File: src/rtl/fifo_pkg.sv
// fifo_pkg: shared FIFO pointer widths and Gray/binary conversion helpers
package fifo_pkg;
  localparam int ADDR_WIDTH_DEF = 3;
  typedef logic [31:0] word_t;
  function automatic int ptr_width(int aw);
    return aw + 1;
  endfunction
  function automatic word_t bin2gray(word_t b);
    return b ^ (b >> 1);
  endfunction
  function automatic word_t gray2bin(word_t g);
    word_t b;
    b = g;
    for (int i = 30; i >= 0; i--) b[i] = b[i+1] ^ g[i];
    return b;
  endfunction
endpackage

File: src/rtl/fifo_wr_ctrl_if.sv
// fifo_wr_ctrl_if: write-side controller signals; W_AFULL exists only with FIFO_WR_AFULL_EN
interface fifo_wr_ctrl_if import fifo_pkg::*; #(parameter int ADDR_WIDTH = ADDR_WIDTH_DEF);
  localparam int PW = ptr_width(ADDR_WIDTH);
  logic                  W_INC;
  logic [PW-1:0]         RQ2_PTR;
  logic [ADDR_WIDTH-1:0] W_ADDR;
  logic [PW-1:0]         W_PTR;
  logic                  W_CLKEN;
  logic                  W_FULL;
  logic                  OVF_ERR;
`ifdef FIFO_WR_AFULL_EN
  logic                  W_AFULL;
  modport master (input W_INC, RQ2_PTR, output W_ADDR, W_PTR, W_CLKEN, W_FULL, OVF_ERR, W_AFULL);
  modport slave (output W_INC, RQ2_PTR, input W_ADDR, W_PTR, W_CLKEN, W_FULL, OVF_ERR, W_AFULL);
`else
  modport master (input W_INC, RQ2_PTR, output W_ADDR, W_PTR, W_CLKEN, W_FULL, OVF_ERR);
  modport slave (output W_INC, RQ2_PTR, input W_ADDR, W_PTR, W_CLKEN, W_FULL, OVF_ERR);
`endif
endinterface

File: src/rtl/fifo_gray2bin.sv
// fifo_gray2bin: converts a synchronized Gray pointer back to binary
module fifo_gray2bin import fifo_pkg::*; #(parameter int W = 4) (
  input  logic [W-1:0] gray,
  output logic [W-1:0] bin
);
  assign bin = W'(gray2bin(word_t'(gray)));
endmodule

File: src/rtl/fifo_wr_ctrl.sv
// fifo_wr_ctrl: async FIFO write-pointer/full controller
// Define FIFO_WR_AFULL_EN to add the registered almost-full flag W_AFULL.
module fifo_wr_ctrl import fifo_pkg::*; #(
  parameter int ADDR_WIDTH   = ADDR_WIDTH_DEF,
  parameter int AFULL_THRESH = 2
) (
  input logic            CLK,
  input logic            RST,
  fifo_wr_ctrl_if.master wif
);
  localparam int PW = ptr_width(ADDR_WIDTH);
  localparam int DEPTH = 1 << ADDR_WIDTH;
  localparam logic [PW-1:0] MSB2 = {2'b11, {(PW-2){1'b0}}};
  if (AFULL_THRESH < 1 || AFULL_THRESH >= DEPTH) begin : g_bad_thresh
    $error("AFULL_THRESH out of range");
  end
  logic [PW-1:0] wbin, wbin_nxt, wgray_nxt;
  logic          full_nxt;
  // Full when the next write pointer has lapped the reader by exactly one depth
  always_comb begin
    wbin_nxt  = wbin + PW'(wif.W_INC & ~wif.W_FULL);
    wgray_nxt = PW'(bin2gray(word_t'(wbin_nxt)));
    full_nxt  = wgray_nxt == (wif.RQ2_PTR ^ MSB2);
  end
  assign wif.W_ADDR  = wbin[ADDR_WIDTH-1:0];
  assign wif.W_CLKEN = wif.W_INC & ~wif.W_FULL & ~RST;
  always_ff @(posedge CLK) begin
    if (RST) begin
      wbin        <= '0;
      wif.W_PTR   <= '0;
      wif.W_FULL  <= 1'b0;
      wif.OVF_ERR <= 1'b0;
    end else begin
      wbin        <= wbin_nxt;
      wif.W_PTR   <= wgray_nxt;
      wif.W_FULL  <= full_nxt;
      wif.OVF_ERR <= wif.OVF_ERR | (wif.W_INC & wif.W_FULL);
    end
  end
`ifdef FIFO_WR_AFULL_EN
  localparam logic [PW-1:0] AFULL_LVL = PW'(DEPTH - AFULL_THRESH);
  logic [PW-1:0] rbin, level;
  fifo_gray2bin #(.W(PW)) u_g2b (.gray(wif.RQ2_PTR), .bin(rbin));
  assign level = wbin_nxt - rbin;
  always_ff @(posedge CLK) begin
    if (RST) wif.W_AFULL <= 1'b0;
    else wif.W_AFULL <= level >= AFULL_LVL;
  end
`endif
endmodule

File: src/flat_wrapper.sv
// flat-port wrapper written by rule: the top's interface ports become plain ports
module fifo_wr_ctrl_flat import fifo_pkg::*;
#(
  parameter int ADDR_WIDTH   = ADDR_WIDTH_DEF,
  parameter int AFULL_THRESH = 2
)
  (CLK, RST, wif_W_INC, wif_RQ2_PTR, wif_W_ADDR, wif_W_PTR, wif_W_CLKEN, wif_W_FULL, wif_OVF_ERR);
  fifo_wr_ctrl_if #(.ADDR_WIDTH(ADDR_WIDTH)) wif_i ();
  input logic CLK;
  input logic RST;
  input wire logic [$bits(wif_i.W_INC)-1:0] wif_W_INC;
  input wire logic [$bits(wif_i.RQ2_PTR)-1:0] wif_RQ2_PTR;
  output wire logic [$bits(wif_i.W_ADDR)-1:0] wif_W_ADDR;
  output wire logic [$bits(wif_i.W_PTR)-1:0] wif_W_PTR;
  output wire logic [$bits(wif_i.W_CLKEN)-1:0] wif_W_CLKEN;
  output wire logic [$bits(wif_i.W_FULL)-1:0] wif_W_FULL;
  output wire logic [$bits(wif_i.OVF_ERR)-1:0] wif_OVF_ERR;
  assign wif_i.W_INC = wif_W_INC;
  assign wif_i.RQ2_PTR = wif_RQ2_PTR;
  assign wif_W_ADDR = wif_i.W_ADDR;
  assign wif_W_PTR = wif_i.W_PTR;
  assign wif_W_CLKEN = wif_i.W_CLKEN;
  assign wif_W_FULL = wif_i.W_FULL;
  assign wif_OVF_ERR = wif_i.OVF_ERR;
  fifo_wr_ctrl #(.ADDR_WIDTH(ADDR_WIDTH), .AFULL_THRESH(AFULL_THRESH)) u_core (.CLK(CLK), .RST(RST), .wif(wif_i));
endmodule
File: config.mk
export PLATFORM = ihp-sg13g2
export DESIGN_NAME = fifo_wr_ctrl_flat
export DESIGN_NICKNAME = d
export VERILOG_FILES = /design/src/rtl/fifo_pkg.sv /design/src/rtl/fifo_wr_ctrl_if.sv /design/src/rtl/fifo_gray2bin.sv /design/src/rtl/fifo_wr_ctrl.sv /design/src/flat_wrapper.sv
export SDC_FILE = /design/constraint.sdc
export NUM_CORES = 1
export LEC_CHECK = 0
export ABC_CLOCK_PERIOD_IN_PS = 1000
export BUFFER_PORTS_ARGS = -buffer_cell sg13g2_buf_2
export CAP_MARGIN = 20
export CORE_AREA = 18 18 81 84
export DETAILED_ROUTE_END_ITERATION = 10
export DIE_AREA = 0 0 99 102
export PLACE_DENSITY = 0.49
export SYNTH_ARGS = -nofsm -noshare
export SYNTH_HDL_FRONTEND = slang
export SYNTH_HIERARCHICAL = 1
export SYNTH_SLANG_ARGS = --single-unit
export TNS_END_PERCENT = 1
File: constraint.sdc
create_clock -name CLK -period 1 [get_ports CLK]
set_input_delay 0.25 -clock CLK [delete_from_list [all_inputs] [get_ports CLK]]
set_output_delay 0.25 -clock CLK [all_outputs]
set_load 0.02 [all_outputs]
==> metrics.log <==
[metrics] total count of hold-check failures in the final report: 0
[metrics] Worst Setup End Kind: output port
[metrics] effective utilization at floorplan: between 20% and 30%
[metrics] via count of the first global-routing pass: 417
[metrics] grt total ovfl: 0
[metrics] required time worst endpoint: roughly 0.75 ns
[metrics] Final Max Slew Viols: 0
[metrics] amount of wire on Metal4 after detailed routing: 0 um
[metrics] highest ir drop seen on vdd: 3770 uV
[metrics] Setup Viol. Count Final: 0
[metrics] CTS sink count: 9
[metrics] standard-cell row count: 17
[metrics] synthesized cell area: 907 sq um
[metrics] placer congestion estimate: around 0.46
[metrics] number of buffers created by CTS: 3
[metrics] Well Taps: 0
[metrics] Post-DP HPWL: ~1300 um
[metrics] standard cell with the maximum stage delay on the critical path: nor2b_2
[metrics] vertical die dimension: 102 um
[metrics] Setup WS pre-CTS: roughly 0.0063 ns
[metrics] Via Count: 389
[metrics] clock buffer depth: 2
[metrics] fraction of post-synthesis cell area in the top cell type by area: 48.6%
[metrics] critical path start-end classification: input pin to output port
[metrics] leading area contributor after synthesis: dfrbpq_1
[metrics] fin area: around 0.0012 sq mm
[metrics] Detail Route Metal3 WL: 571 um
[metrics] Setup Fix Bufs, Post-CTS: 0
[metrics] HP Class: input pin to flop
[metrics] Hold Crit Depth: 2
[metrics] power per unit of standard cell area: 651 mW/mm^2
[metrics] clock root buffer: buf_2
[metrics] overall die width: just under 100 um
[metrics] clock latency reported for the late side of the worst-skew pair: approximately 0.16 ns
[metrics] Highest Signal Layer: Metal3
[metrics] actual slew at the worst max-slew pin: 0.123 ns
[metrics] First DRT Iteration DRCs: 25
[metrics] ordered list of cells on the worst path: buf_2 -> buf_1 -> nor2b_2 -> nor2b_2 -> buf_8
[metrics] largest net degree at the start of global routing: 7
[metrics] count of distinct cell types in the synthesized netlist: 18
[metrics] Final Cycle Share: 97.4%
[metrics] first-pass GRT wire length: 2690 um
[metrics] most repeated library cell on the critical path: nor2b_2
[metrics] Min Hold Slack: 0.252 ns
[metrics] number of iterations in the first detailed-routing pass: 2
[metrics] via density per instance: ~4.5
[metrics] Post-route DRC: 0
[metrics] number of top-level pins: 17
[metrics] launching instance or port of the critical path: wif_W_INC
[metrics] count of buffer and inverter cells on the critical path: 3
[metrics] Die Outline Area: 0.0101 sq mm
[metrics] final worst clock skew: 0.00599 ns
[metrics] post-synthesis register bit count: 9
[metrics] Layout area overhead: 34.2%
[metrics] Cells after DPL: ~80
[metrics] arrival time reported for the critical path endpoint: 0.72 ns
[metrics] sequential element share of the synthesized area: 48.6%
[metrics] start point of the worst min-delay path: RST
[metrics] fraction of final layout cells with drive strength greater than 1: around a quarter
[metrics] non-filler instance count after layout: 86
[metrics] number of max-fanout violations in the final report: 0
[metrics] worst r2r src: u_core/wif.W_FULL$_SDFF_PP0_
[metrics] wire length reported by the detailed router: 1630 um
[metrics] Largest stage delay, worst path: 0.13 ns
[metrics] average cell area after synthesis: 17.8 sq um
[metrics] dominant cells by area after synthesis: dfrbpq_1 49%, xnor2_1 18%, nor2_1 7.2%, mux2_1 6.0%, xor2_1 3.2%
[metrics] number of nets in the layout: 94
[metrics] leakage power: 0.177 uW
[metrics] clock tree from TritonCTS: built
[metrics] critical path peak fanout: 3
[metrics] top flip-flop cell by instance count after synthesis: dfrbpq_1
[metrics] number of buffers inserted by port buffering: 16
[metrics] logic depth of the worst path, buffers included: 5
[metrics] Antenna Diode Count: 0
[metrics] synthesized netlist cell count: between 50 and 60
[metrics] area inside the core boundary: 0.00401 sq mm
[metrics] Slew Limit Headroom: 95.1%
[metrics] clock transition time at the flip-flop clock pins of the worst setup and hold paths: around 0.06 ns
[metrics] post-detailed-placement cell area: 0.00116 sq mm
[metrics] per-cell routed wire length: 19.0 um
[metrics] maximum capacitance violations: 0
[metrics] number of synthesis warnings: 4
[metrics] maximum achievable frequency: 1030 MHz
[metrics] H-tree lvl count: 1
[metrics] Worst setup SP type: input pin
[metrics] Metal2 layer wirelength in the final routing: 1060 um
[metrics] DRT antenna net count: 0
[metrics] antenna violations before repair: 0
[metrics] total global routing track utilization: 2.54%
[metrics] filler instances: approximately 280
[metrics] leading cell types by count after synthesis: 11 x xnor2_1, 9 x dfrbpq_1, 9 x nor2_1
[metrics] outcome: finished, final reports clean
[metrics] Worst Reg-to-Reg Cells: 5
[metrics] fin worst setup slack: 0.0258 ns
[metrics] cell family with most CP delay: simple AND/OR/NAND/NOR gates
[metrics] cell with the most instances after synthesis: xnor2_1
[metrics] Final min period: 0.974 ns
## routing by layer
layer | GRT usage (%) | up-vias
Metal5 | 0 | -
Metal2 | 7.29 | 160
Metal1 | - | 229
Metal4 | 0 | 0
Metal3 | 3.31 | 0
## cell families after synthesis
group,synth area share [%]
AND/OR/NAND/NOR,19.8
XOR/XNOR,20.8
flip-flops,48.6
multiplexers,6.00
buffers and inverters,2.00
AO/OA/AOI/OAI,2.00
other,0.800
## per-stage QoR
step | power [uW] | setup TNS (ns) | util, %
6_report | 793 | 0 | 30.4
5_1_grt | 835 | -0.00148 | 30.4
4_1_cts | 799 | 0 | 29.8
3_5_place_dp | 655 | 0 | 29.0
3_3_place_gp | 653 | 0 | 29.0
2_1_floorplan | 608 | 0 | -
## layout by cell type (no fill, tap or decap)
master / instances
a21oi_1: 1
and2_1: 1
buf_1: 7
buf_2: 19
buf_8: 1
dfrbpq_1: 9
inv_1: 3
mux2_1: 3
nand2_1: 1
nand2b_1: 2
nand3b_1: 1
nor2_1: 9
nor2b_2: 2
nor3_1: 1
nor4_2: 1
o21ai_1: 1
or2_1: 2
tiehi: 9
xnor2_1: 11
xor2_1: 2
## area by class of cell
class / instances / area [sq um] / share of cell area [%]
Inverter: 2 / 10.9 / 0.894
Timing Repair Buffer: 24 / 220 / 18.0
Clock inverter: 1 / 5.44 / 0.447
Tie cell: 9 / 65.3 / 5.37
Clock buffer: 3 / 27.2 / 2.24
Sequential cell: 9 / 441 / 36.2
Multi-Input combinational cell: 38 / 448 / 36.8
## sequential cells by signal, indices dropped and copies added (netlist names)
signal / count
u_core/wbin: 4
u_core/wif.W_PTR: 3
u_core/wif.OVF_ERR: 1
u_core/wif.W_FULL: 1
## what timing repair did
action                                  4_1_cts  5_1_grt
endpoints found under the setup margin        0        1
hold buffers                                  0        0
resized for setup                             0        4
## path summary, 6_finish.rpt
kind / end / slack (ns)
setup / recovery: wif_W_CLKEN / 0.03
hold / removal: u_core/wbin[1]$_SDFF_PP0_ / 0.25
setup reg to reg: u_core/wif.W_FULL$_SDFF_PP0_ / 0.09
hold reg to reg: u_core/wif.OVF_ERR$_SDFF_PP0_ / 0.29
## power breakdown
group	internal (uW)	total [uW]	switching (uW)
clock network	62.6	142	78.9
registers	512	520	8.26
logic	65.5	131	65.2
total	640	793	152
Power figures use the tool's default switching activity.
